## src/rtl/signal_debouncer.sv

```systemverilog
// signal_debouncer: synchronizer plus stability-count FSM that turns a raw asynchronous input into a clean level.
// The optional rejected-transition counter (glitch_cnt) is built only when DEBOUNCE_GLITCH_CNT_EN is defined.
module signal_debouncer #(
    parameter int SYNC_STAGES   = 2,
    parameter int STABLE_CYCLES = 4,
    parameter int GLITCH_W      = 8
) (
    input  logic                clk,
    input  logic                rst,
    input  logic                signal,
    output logic                clean,
    output logic                busy
`ifdef DEBOUNCE_GLITCH_CNT_EN
    ,
    output logic [GLITCH_W-1:0] glitch_cnt
`endif
);
    localparam int CW = $clog2(STABLE_CYCLES + 1);
    localparam logic [CW-1:0] LAST = CW'(STABLE_CYCLES - 1);
    typedef enum logic [1:0] {LOW, WAIT_H, HIGH, WAIT_L} state_t;
    state_t state;
    logic [CW-1:0] cnt;
    logic [SYNC_STAGES-2:0] sync;
    logic s;
    logic abort;
    // The FSM evaluates the value entering the last synchronizer stage, so its own state register is that stage.
    assign s = sync[SYNC_STAGES-2];
    assign abort = (state == WAIT_H && !s) || (state == WAIT_L && s);
    // Leading synchronizer flops.
    always_ff @(posedge clk) begin
        if (rst) begin
            sync <= '0;
        end else begin
            sync[0] <= signal;
            for (int i = 1; i < SYNC_STAGES - 1; i++) sync[i] <= sync[i-1];
        end
    end
    // Stability-count FSM with registered clean/busy; an abort always beats the threshold transition.
    always_ff @(posedge clk) begin
        if (rst) begin
            state <= LOW;
            cnt   <= '0;
            clean <= 1'b0;
            busy  <= 1'b0;
        end else begin
            case (state)
                LOW: if (s) begin
                    if (STABLE_CYCLES == 1) begin
                        state <= HIGH;
                        clean <= 1'b1;
                    end else begin
                        state <= WAIT_H;
                        cnt   <= CW'(1);
                        busy  <= 1'b1;
                    end
                end
                WAIT_H: if (!s) begin
                    state <= LOW;
                    busy  <= 1'b0;
                end else if (cnt == LAST) begin
                    state <= HIGH;
                    clean <= 1'b1;
                    busy  <= 1'b0;
                end else begin
                    cnt <= cnt + 1'b1;
                end
                HIGH: if (!s) begin
                    if (STABLE_CYCLES == 1) begin
                        state <= LOW;
                        clean <= 1'b0;
                    end else begin
                        state <= WAIT_L;
                        cnt   <= CW'(1);
                        busy  <= 1'b1;
                    end
                end
                WAIT_L: if (s) begin
                    state <= HIGH;
                    busy  <= 1'b0;
                end else if (cnt == LAST) begin
                    state <= LOW;
                    clean <= 1'b0;
                    busy  <= 1'b0;
                end else begin
                    cnt <= cnt + 1'b1;
                end
                default: begin
                    state <= LOW;
                    clean <= 1'b0;
                    busy  <= 1'b0;
                end
            endcase
        end
    end
`ifdef DEBOUNCE_GLITCH_CNT_EN
    // Saturating count of aborted qualifications; cleared only by reset.
    always_ff @(posedge clk) begin
        if (rst) glitch_cnt <= '0;
        else if (abort && !(&glitch_cnt)) glitch_cnt <= glitch_cnt + 1'b1;
    end
`else
    // GLITCH_W only sizes the optional counter; tie it off here.
    logic unused_cfg;
    assign unused_cfg = ^{GLITCH_W, abort};
`endif
endmodule

```

## config.mk

```make
export PLATFORM = asap7
export DESIGN_NAME = signal_debouncer
export DESIGN_NICKNAME = d
export VERILOG_FILES = /design/src/rtl/signal_debouncer.sv
export SDC_FILE = /design/constraint.sdc
export NUM_CORES = 1
export LEC_CHECK = 0
export BUFFER_PORTS_ARGS = -buffer_cell BUFx2_ASAP7_75t_R
export CAP_MARGIN = 10
export CORE_AREA = 1 1 5.1 5.3
export CORNER = BC
export CTS_CLUSTER_SIZE = 10
export DETAILED_ROUTE_END_ITERATION = 7
export DIE_AREA = 0 0 6.1 6.3
export MAX_ROUTING_LAYER = M5
export SLEW_MARGIN = 20
export SYNTH_ARGS = -nofsm -noshare
export SYNTH_HDL_FRONTEND = slang
export SYNTH_SLANG_ARGS = --single-unit
export TNS_END_PERCENT = 30
```

## constraint.sdc

```tcl
# times in ps, capacitances in fF
create_clock -name clk -period 140 [get_ports clk]
set_input_delay 14 -clock clk [delete_from_list [all_inputs] [get_ports clk]]
set_output_delay 14 -clock clk [all_outputs]
set_load 3 [all_outputs]
```

## asap7_excerpts/config.mk

```make
# From asap7/config.mk (excerpt)
# The design's config.mk overrides what is set with ?=.
export DONT_USE_CELLS          = *x1p*_ASAP7* *xp*_ASAP7*
export DONT_USE_CELLS          += SDF* ICG*
export MIN_ROUTING_LAYER       ?= M2
export MIN_CLK_ROUTING_LAYER   ?= M4
export MAX_ROUTING_LAYER       ?= M7
```

## asap7_excerpts/tech.lef

```lef
# From asap7/lef/asap7_tech_1x_201209.lef (excerpt)
LAYER M2
  TYPE ROUTING ;
  DIRECTION HORIZONTAL ;
  WIDTH 0.018 ;
  PITCH 0.045 0.036 ;
END M2
LAYER M3
  TYPE ROUTING ;
  DIRECTION VERTICAL ;
  PITCH 0.036 ;
  WIDTH 0.018 ;
END M3
LAYER M4
  TYPE ROUTING ;
  DIRECTION HORIZONTAL ;
  PITCH 0.048 ;
  WIDTH 0.024 ;
END M4
LAYER M5
  TYPE ROUTING ;
  DIRECTION VERTICAL ;
  PITCH 0.048 ;
  WIDTH 0.024 ;
END M5
LAYER M6
  TYPE ROUTING ;
  DIRECTION HORIZONTAL ;
  PITCH 0.064 ;
  WIDTH 0.032 ;
END M6
LAYER M7
  TYPE ROUTING ;
  DIRECTION VERTICAL ;
  PITCH 0.064 ;
  WIDTH 0.032 ;
  TYPE ROUTING ;
  DIRECTION VERTICAL ;
END M7
# From asap7/lef/asap7sc7p5t_28_R_1x_220121a.lef (excerpt)
SITE asap7sc7p5t
  CLASS CORE ;
  SIZE 0.054 BY 0.270 ;
END asap7sc7p5t
```

## asap7_excerpts/setRC.tcl

```tcl
# From asap7/setRC.tcl (excerpt)
# Resistance in kohm and capacitance in fF, per um of wire. Final timing uses extracted values instead.
set_layer_rc -layer M2 -resistance 4.62311E-02 -capacitance 1.84542E-01
set_layer_rc -layer M3 -resistance 3.63251E-02 -capacitance 1.53955E-01
set_layer_rc -layer M4 -resistance 2.03083E-02 -capacitance 1.89434E-01
set_layer_rc -layer M5 -resistance 1.93005E-02 -capacitance 1.71593E-01
set_layer_rc -layer M6 -resistance 1.18619E-02 -capacitance 1.76146E-01
set_layer_rc -layer M7 -resistance 1.25311E-02 -capacitance 1.47030E-01
set_wire_rc -signal -resistance 3.23151E-02 -capacitance 1.73323E-01
set_wire_rc -clock -resistance 5.13971E-02 -capacitance 1.44549E-01
```

## asap7_excerpts/cells.lib

```liberty
/* Excerpt of the cell library that the flow read, with its values unchanged. Cells: for some kinds
   of gate, the type with the most total area after synthesis (run 1). It also covers part of the
   worst setup path after synthesis (run 1). Some of that path's arcs have their delay table, in
   full. Of an arc's conditions, only those that set its delay on the path are kept. Further tables
   are examples, with their first few index points only. All files have the units and conditions of
   the first. Everything else is left out. */
/* asap7/lib/NLDM/asap7sc7p5t_INVBUF_RVT_FF_nldm_220122.lib.gz */
library (asap7sc7p5t_INVBUF_RVT_FF_nldm_211120) {
  delay_model : table_lookup;
  capacitive_load_unit (1,ff);
  leakage_power_unit : "1pW";
  time_unit : "1ps";
  voltage_unit : "1V";
  nom_temperature : 0;
  nom_voltage : 0.77;
  operating_conditions (PVT_0P77V_0C) {
    process : 1;
    temperature : 0;
    voltage : 0.77;
  }
  cell (INVx1_ASAP7_75t_R) {
    area : 0.04374;
    leakage_power () {
      value : 32.6162;
    }
    pin (Y) {
      direction : output;
      function : "!A";
    }
    pin (A) {
      direction : input;
      capacitance : 0.683716;
    }
  }
}
/* asap7/lib/NLDM/asap7sc7p5t_OA_RVT_FF_nldm_211120.lib.gz */
library (asap7sc7p5t_OA_RVT_FF_nldm_211120) {
  lu_table_template (delay_template_7x7_x1) {
    variable_1 : input_net_transition;
    variable_2 : total_output_net_capacitance;
  }
  cell (OA211x2_ASAP7_75t_R) {
    area : 0.11664;
    pin (Y) {
      direction : output;
      function : "(A1 * B * C) + (A2 * B * C)";
      timing () {
        related_pin : "B";
        timing_sense : positive_unate;
        timing_type : combinational;
        when : "(A1 * !A2 * C)";
        cell_rise (delay_template_7x7_x1) {
          index_1 ("5, 10, 20, 40, 80, 160, 320");
          index_2 ("1.44, 2.88, 5.76, 11.52, 23.04, 46.08, 92.16");
          values ( \
            "19.9853, 22.859, 27.6357, 35.9594, 51.4934, 81.8854, 142.439", \
            "21.0047, 23.8775, 28.6563, 36.9866, 52.5196, 82.9174, 143.468", \
            "23.1398, 26.0131, 30.7879, 39.1017, 54.6335, 85.0333, 145.587", \
            "26.4805, 29.3783, 34.2161, 42.6223, 58.17, 88.5883, 149.136", \
            "31.1731, 34.1676, 39.0616, 47.5133, 63.1819, 93.7542, 154.264", \
            "36.3598, 39.571, 44.6272, 53.0895, 68.7343, 99.3143, 159.993", \
            "40.5788, 44.1709, 49.7275, 58.5501, 74.2858, 104.497, 165.414" \
          );
        }
      }
    }
    pin (A1) {
      direction : input;
      capacitance : 0.541166;
    }
    pin (A2) {
      direction : input;
      capacitance : 0.570419;
    }
    pin (B) {
      direction : input;
      capacitance : 0.437017;
    }
    pin (C) {
      direction : input;
      capacitance : 0.447261;
    }
  }
  cell (OA31x2_ASAP7_75t_R) {
    area : 0.2187;
    leakage_power () {
      value : 137.086;
    }
    pin (Y) {
      direction : output;
      function : "(A1 * B1) + (A2 * B1) + (A3 * B1)";
    }
    pin (A1) {
      direction : input;
      capacitance : 0.976859;
    }
    pin (A2) {
      direction : input;
      capacitance : 0.981166;
    }
    pin (A3) {
      direction : input;
      capacitance : 1.15869;
    }
    pin (B1) {
      direction : input;
      capacitance : 0.556164;
    }
  }
}
/* asap7/lib/NLDM/asap7sc7p5t_SIMPLE_RVT_FF_nldm_211120.lib.gz */
library (asap7sc7p5t_SIMPLE_RVT_FF_nldm_250407) {
  lu_table_template (delay_template_7x7) {
    variable_1 : input_net_transition;
    variable_2 : total_output_net_capacitance;
  }
  cell (XOR2x2_ASAP7_75t_R) {
    area : 0.16038;
    pin (Y) {
      direction : output;
      function : "(A * !B) + (!A * B)";
      timing () {
        related_pin : "A";
        timing_sense : non_unate;
        timing_type : combinational;
        cell_rise (delay_template_7x7) {
          index_1 ("5, 10, 20, 40, 80, 160, 320");
          index_2 ("1.44, 2.88, 5.76, 11.52, 23.04, 46.08, 92.16");
          values ( \
            "23.4709, 26.0977, 30.5693, 38.6187, 54.0005, 84.4399, 145.205", \
            "24.9618, 27.5928, 32.0635, 40.1134, 55.4939, 85.9426, 146.701", \
            "27.5547, 30.1879, 34.6614, 42.7134, 58.1006, 88.5449, 149.304", \
            "31.3886, 34.001, 38.463, 46.5056, 61.9142, 92.3565, 153.093", \
            "37.0121, 39.6316, 44.0942, 52.1406, 67.5065, 97.9539, 158.701", \
            "45.4209, 48.0438, 52.5235, 60.5976, 75.9754, 106.402, 167.142", \
            "58.165, 60.816, 65.3113, 73.4073, 88.825, 119.302, 180.009" \
          );
        }
      }
    }
    pin (A) {
      direction : input;
      capacitance : 0.995826;
    }
    pin (B) {
      direction : input;
      capacitance : 1.08174;
    }
  }
}
/* asap7/lib/NLDM/asap7sc7p5t_SEQ_RVT_FF_nldm_220123.lib */
library (asap7sc7p5t_SEQ_RVT_FF_nldm_220123) {
  power_lut_template (passive_power_template_7x1) {
    variable_1 : input_transition_time;
  }
  cell (DFFHQNx1_ASAP7_75t_R) {
    area : 0.2916;
    leakage_power () {
      value : 150.698;
    }
    pin (QN) {
      direction : output;
      function : "IQN";
    }
    pin (CLK) {
      direction : input;
      capacitance : 0.52201;
      internal_power () {
        when : "(!D * !QN)";
        fall_power (passive_power_template_7x1) {
          index_1 ("5, 10, 20");
          values ( \
            "0.729938, 0.724046, 0.718802" \
          );
        }
      }
    }
    pin (D) {
      direction : input;
      capacitance : 0.62135;
    }
    ff (IQN,IQNN) {
      clocked_on : "CLK";
      next_state : "!D";
    }
  }
}
```

# == Cells and area after synthesis (run 1), for the excerpt's cell types ==
# synth_cell_usage
cell_type,count,total_area_um2
DFFHQNx1,8,2.333
OA31x2,2,0.437
OA211x2,3,0.350
INVx1,7,0.306
XOR2x2,1,0.160
other types (13),17,1.895
total,38,5.482

# == Slew, load and delay along the worst setup path after synthesis (run 1) ==
# Ideal clock, no wire load.
# synth_path_start
path_type,register -> register
launch_clk_at_ps,0.0
# synth_arcs
cell_type,pins,edges,input_slew_ps,load_fF,arc_delay_ps
DFFHQNx1,CLK->QN,rise->rise,0.0,4.08,44.8
XOR2x2,A->Y,rise->rise,32.6,2.13,31.2
OA211x2,B->Y,rise->rise,11.3,0.61,19.6
OA21x2,A1->Y,rise->rise,7.9,0.62,15.2
# synth_capture
arrival_ps,110.8
required_ps,124.9
setup_slack_ps,14.1

==> results.json, run 1 <==
{
  "hp-class": "in -> reg",
  "placed_area_sq_um": 6.82,
  "synth.most_common_cell": "DFFHQNx1",
  "fin_setup_tns_ps": 0,
  "finalNetCount": 54,
  "grtUsageTotal": 0.0426,
  "drtIter0Drc": 0,
  "synthesis.nets": 41,
  "vdd_drop_max_mv": 5.47,
  "grt_pass1_vias": 366,
  "worstReg2RegStart": "state[1]$_SDFFE_PP0P_",
  "leakage_nw": 3.92,
  "firstDrtPassIters": 1,
  "yosysSeqAreaShare": 0.426,
  "synth_area_leader_cell": "DFFHQNx1",
  "vias": 372,
  "dp_hpwl_microns": 66.4,
  "drtAntennaViolNets": 0,
  "stdcell_area_sq_um": 7.19,
  "row_count": 15,
  "cts_tree": "built",
  "max_freq_ghz": 7.92,
  "core_sq_um": 16.4,
  "gp_congestion": 0.496,
  "htreeDepth": 1,
  "m3_length_microns": 37,
  "cts_root_buf": "BUFx2",
  "clock_sinks": 8,
  "final_cells": 79,
  "holdPathStages": 3,
  "synth_comb_area_leader": "compound AO/OA/AOI/OAI gates",
  "fp.dieH_microns": 6.30,
  "worstSkewPairLatency_ps": 28,
  "power_density_nw_per_um2": 24000,
  "gr-total-overflow": 0,
  "setup_slack_ps": 13.8,
  "m2_usage": 0.0656,
  "netlist_instances": 38,
  "fin_crit_ps": 126,
  "io_pins": 5,
  "grtUsagem4": 0.0333,
  "busiest_layer": "M2",
  "drv_cap": 0,
  "synth-xor-area-share": 0.0585,
  "yosys_warnings": 1,
  "placed_cells": 74,
  "cts_made_buffers": 3,
  "fin_hold_ws_ps": 6.57,
  "finalMaxSlewViolations": 0,
  "synthAdderAreaFrac": 0,
  "grt_max_degree": 7,
  "synth_area_sq_um": 5.48,
  "utilization": 0.438,
  "path_clk_slew_ps": 11,
  "cts_setup_buffers": 0,
  "post-place-ws_ps": 11.4,
  "wl_m4_microns": 12,
  "vias_per_cell": 4.71,
  "crit-reg2reg-capture": "cnt[0]$_SDFFE_PP0P_",
  "wire_per_inst_microns": 1.09,
  "min_to": "state[1]$_SDFFE_PP0P_",
  "synthArstFlopShare": 0,
  "netlist_top_cells_count": "8 x DFFHQNx1, 7 x INVx1, 4 x OA21x2, 3 x OA211x2",
  "ff2ff_setup_slack_ps": 14,
  "drive_gt1_frac": 0.490,
  "yosysTopAreaCellShare": 0.426,
  "wl_microns": 86,
  "max_slew.worst_pin.slew_ps": 35.1,
  "grt_pass1_wl_microns": 151,
  "hold_viol": 0,
  "syn_to_final_growth_pct": 31.1,
  "io_buffer_count": 4,
  "drt-m2-wl_microns": 35,
  "cts_max_path_buffers": 2,
  "synth_flop_cell": "DFFHQNx1",
  "status": "finished clean",
  "drc": 0,
  "synth-simple-area-share": 0.136,
  "start_util": 0.334,
  "use_m3": 0.0553,
  "avgSynthCellArea_sq_um": 0.144,
  "r2r_cells": 3,
  "arrival_ps": 144,
  "cp-end-kind": "register",
  "die_w_microns": 6.10,
  "critical_path_class": "reg -> reg",
  "ys_types": 18,
  "cp-start-kind": "register",
  "finalSetupViolations": 0,
  "synth_seq_cells": 8,
  "fillers": 89,
  "rsz0062_at_grt": "no",
  "dieArea_sq_um": 38.4,
  "crit_fanout": 5,
  "skew_ps": 1.48,
  "synthTopCellsByArea": "DFFHQNx1 43%, OA31x2 8.0%, OA21x2 7.4%",
  "p_total_mw": 0.173,
  "diodes": 0,
  "synth_compound_area_frac": 0.324,
  "min-delay-start": "rst",
  "maxSlewHeadroom": 0.890,
  "cp.required_ps": 158,
  "finalCritPeriodShare": 0.901
}
==> repair_timing <==
item	4_1_cts	5_1_grt
resized for setup	0	0
hold buffers	2	0
hold endpoints to repair	3	0
==> state kept, by name, indices dropped and copies added (netlist names) <==
register / flops
busy: 1
clean: 1
state: 2
s: 1
cnt: 3
==> layout make-up <==
class | instances | area [sq um] | share of cell area
multi-input cells | 23 | 2.84 | 0.396
repair buffers | 8 | 0.612 | 0.0852
flip-flops and latches | 8 | 2.33 | 0.325
clock buffers | 3 | 0.219 | 0.0304
well taps | 30 | 0.875 | 0.122
inverters | 7 | 0.306 | 0.0426
==> layer usage <==
metal,part of all wire,up-vias
M1,-,158
M2,0.41,192
M3,0.43,19
M4,0.14,3
M5,0.012,0
M6,0,0
M7,0,-
==> worst max-delay path by stage <==
| stage | start | to | slack, ps | cells past startpoint |
|---|---|---|---|---|
| 2_1_floorplan | state[1]$_SDFFE_PP0P_ | busy$_SDFFE_PP0P_ | 14 | 3 |
| 3_3_place_gp | state[1]$_SDFFE_PP0P_ | busy$_SDFFE_PP0P_ | 12 | 3 |
| 3_5_place_dp | state[1]$_SDFFE_PP0P_ | busy$_SDFFE_PP0P_ | 11 | 3 |
| 4_1_cts | state[1]$_SDFFE_PP0P_ | cnt[0]$_SDFFE_PP0P_ | 14 | 3 |
| 5_1_grt | state[1]$_SDFFE_PP0P_ | cnt[0]$_SDFFE_PP0P_ | 11 | 3 |
| 6_report | state[1]$_SDFFE_PP0P_ | cnt[0]$_SDFFE_PP0P_ | 14 | 3 |
==> where the power goes <==
| group | switching [mW] | leakage [nW] | internal (mW) |
|---|---|---|---|
| combinational | 0.00975 | 2.49 | 0.0123 |
| sequential | 0.00312 | 1.30 | 0.0903 |
| clock | 0.0286 | 0.130 | 0.0287 |
==> critical path, stage by stage, from the launching register on <==
cell and delay, ps:
DFFHQNx1 49, XOR2x2 29, OA211x2 27, AOI221x1 11
==> cells in the final DEF (no fill, tap or decap), drive strengths merged, types with 2 or more instances in the layout <==
cell type | synthesis | layout
AND3 | 2 | 2
BUF | 0 | 11
DFFHQN | 8 | 8
INV | 7 | 7
OA21 | 4 | 4
OA211 | 3 | 3
OA31 | 2 | 2
==> logic make-up after synthesis <==
family,after synthesis
AND/OR/NAND/NOR,8
flip-flops,8
buffers and inverters,7
XOR/XNOR,2
AO/OA/AOI/OAI,13
No activity file was read; power rests on OpenSTA's default activity.
==> inputs of run 2 (changes only) <==
--- a/config.mk
+++ b/config.mk
@@ -13,6 +13,7 @@
 export DETAILED_ROUTE_END_ITERATION = 7
 export DIE_AREA = 0 0 6.1 6.3
 export MAX_ROUTING_LAYER = M5
+export SETUP_SLACK_MARGIN = 40.0
 export SLEW_MARGIN = 20
 export SYNTH_ARGS = -nofsm -noshare
 export SYNTH_HDL_FRONTEND = slang
==> run 2 against run 1 <==
Non-clock buffer count rose by 3. First-iteration DRC count is 3 higher. Sequential share of layout area shrank 1.1 points. Wire length increased by 5.8%. Utilization grew 1.8 points. Total power rose by 1.6%. Largest power group unchanged. Highest routed layer unchanged.
==> results.json, run 2 (same netlist as run 1, synthesis figures left out) <==
{
  "arrival_ps": 141,
  "core_sq_um": 16.4,
  "drc": 0,
  "top_register": "cnt",
  "leakage_nw": 4.43,
  "fillers": 87,
  "crit_path_start": "state[1]$_SDFFE_PP0P_",
  "hp-class": "in -> reg",
  "diodes": 0,
  "drt-m2-wl_microns": 37,
  "crit_end": "cnt[0]$_SDFFE_PP0P_",
  "drtIter0Drc": 3,
  "finalNetCount": 57,
  "wl_microns": 91,
  "largest_register_ffs": 3,
  "io_buffer_count": 4,
  "cp-start-kind": "register",
  "drv_cap": 0,
  "cts_root_buf": "BUFx2",
  "rsz0062_at_grt": "yes",
  "max_slew.worst_pin.slew_ps": 31.6,
  "skew_ps": 1.16,
  "status": "finished clean",
  "cp-end-kind": "register",
  "worstSkewPairLatency_ps": 27,
  "grt_pass1_wl_microns": 159,
  "fin_setup_tns_ps": 0,
  "wl_m4_microns": 9,
  "crit-reg2reg-capture": "cnt[0]$_SDFFE_PP0P_",
  "fin_hold_ws_ps": 6.74,
  "vdd_drop_max_mv": 4.41,
  "cts_tree": "built",
  "die_w_microns": 6.10,
  "worstReg2RegStart": "state[1]$_SDFFE_PP0P_",
  "cp.required_ps": 157,
  "final_cells": 82,
  "dp_hpwl_microns": 67.5,
  "firstDrtPassIters": 2,
  "p_total_mw": 0.175,
  "gp_congestion": 0.495,
  "min-delay-start": "rst",
  "top_regs": "cnt (3), state (2)",
  "drive_gt1_frac": 0.558,
  "io_pins": 5,
  "ff2ff_setup_slack_ps": 16,
  "dieArea_sq_um": 38.4,
  "crit_fanout": 4,
  "maxSlewHeadroom": 0.901,
  "grt_max_degree": 7,
  "placed_cells": 73,
  "grt_pass1_vias": 403,
  "clock_sinks": 8,
  "m3_length_microns": 42,
  "grtUsageTotal": 0.0435,
  "critical_path_class": "reg -> reg",
  "vias_per_cell": 4.94,
  "htreeDepth": 1,
  "fp.dieH_microns": 6.30,
  "utilization": 0.456,
  "finalCritPeriodShare": 0.888,
  "start_util": 0.334,
  "row_count": 15,
  "cts_max_path_buffers": 2,
  "path_clk_slew_ps": 11,
  "cts_made_buffers": 3,
  "vias": 405,
  "wire_per_inst_microns": 1.11,
  "layout_commonest_cell": "BUFx2",
  "finalSetupViolations": 0,
  "finalMaxSlewViolations": 0,
  "drtAntennaViolNets": 0,
  "gr-total-overflow": 0,
  "syn_to_final_growth_pct": 36.4,
  "layout_common_cells": "9 x BUFx2, 7 x DFFHQNx1, 6 x INVx1",
  "power_density_nw_per_um2": 23500,
  "fin_crit_ps": 124,
  "max_freq_ghz": 8.04,
  "hold_viol": 0,
  "r2r_cells": 3
}
-- run 2: cell count changes in the layout (fill, tap and decap cells not counted) --
| cell | change |
|---|---|
| DFFHQNx2 | +1 |
| BUFx3 | +3 |
| INVx2 | +1 |
| INVx1 | -1 |
| DFFHQNx1 | -1 |
-- run 2: worst max-delay path: stages, from the launching register on --
cell and delay, ps:
DFFHQNx1 46, XOR2x2 28, OA211x2 27, AOI221x1 11
-- run 2: what timing repair did --
action	4_1_cts	5_1_grt
setup buffers	4	0
hold buffers	2	0
gates resized for setup	1	0
endpoints found under the hold margin	3	0
pin swaps	3	1
setup endpoints to repair	9	9
-- run 2: cell type report --
cell class,instances,area (sq um),area share
inverter,7,0.321,0.0429
clock buffer,3,0.219,0.0292
multi-input combinational,23,2.84,0.380
timing repair buffer,11,0.875,0.117
sequential,8,2.35,0.314
tap,30,0.875,0.117
-- run 2: per-stage QoR --
stage	worst slack [ps]	area [sq um]
3_5_place_dp	9.80	6.75
6_report	15.7	7.48
5_1_grt	12.9	7.48
2_1_floorplan	14.1	5.50
4_1_cts	16.0	7.48
3_3_place_gp	9.78	6.75
-- run 2: layer usage --
metal | GRT usage | part of all wire
M3 | 0.0618 | 0.46
M4 | 0.0172 | 0.099
M5 | 0.0163 | 0.011
M7 | - | 0
M6 | - | 0
M2 | 0.0696 | 0.41
-- run 2: worst min path at each step --
stage / end / depth (start not counted)
2_1_floorplan: state[1]$_SDFFE_PP0P_ / 1
3_3_place_gp: state[1]$_SDFFE_PP0P_ / 2
3_5_place_dp: state[1]$_SDFFE_PP0P_ / 2
4_1_cts: state[1]$_SDFFE_PP0P_ / 3
5_1_grt: state[1]$_SDFFE_PP0P_ / 3
6_report: state[1]$_SDFFE_PP0P_ / 3
-- run 2: where the power goes --
part	internal (mW)	switching, mW	total, mW
clock	0.0287	0.0291	0.0579
sequential	0.0905	0.00280	0.0933
combinational	0.0136	0.0107	0.0243
total	0.133	0.0427	0.175
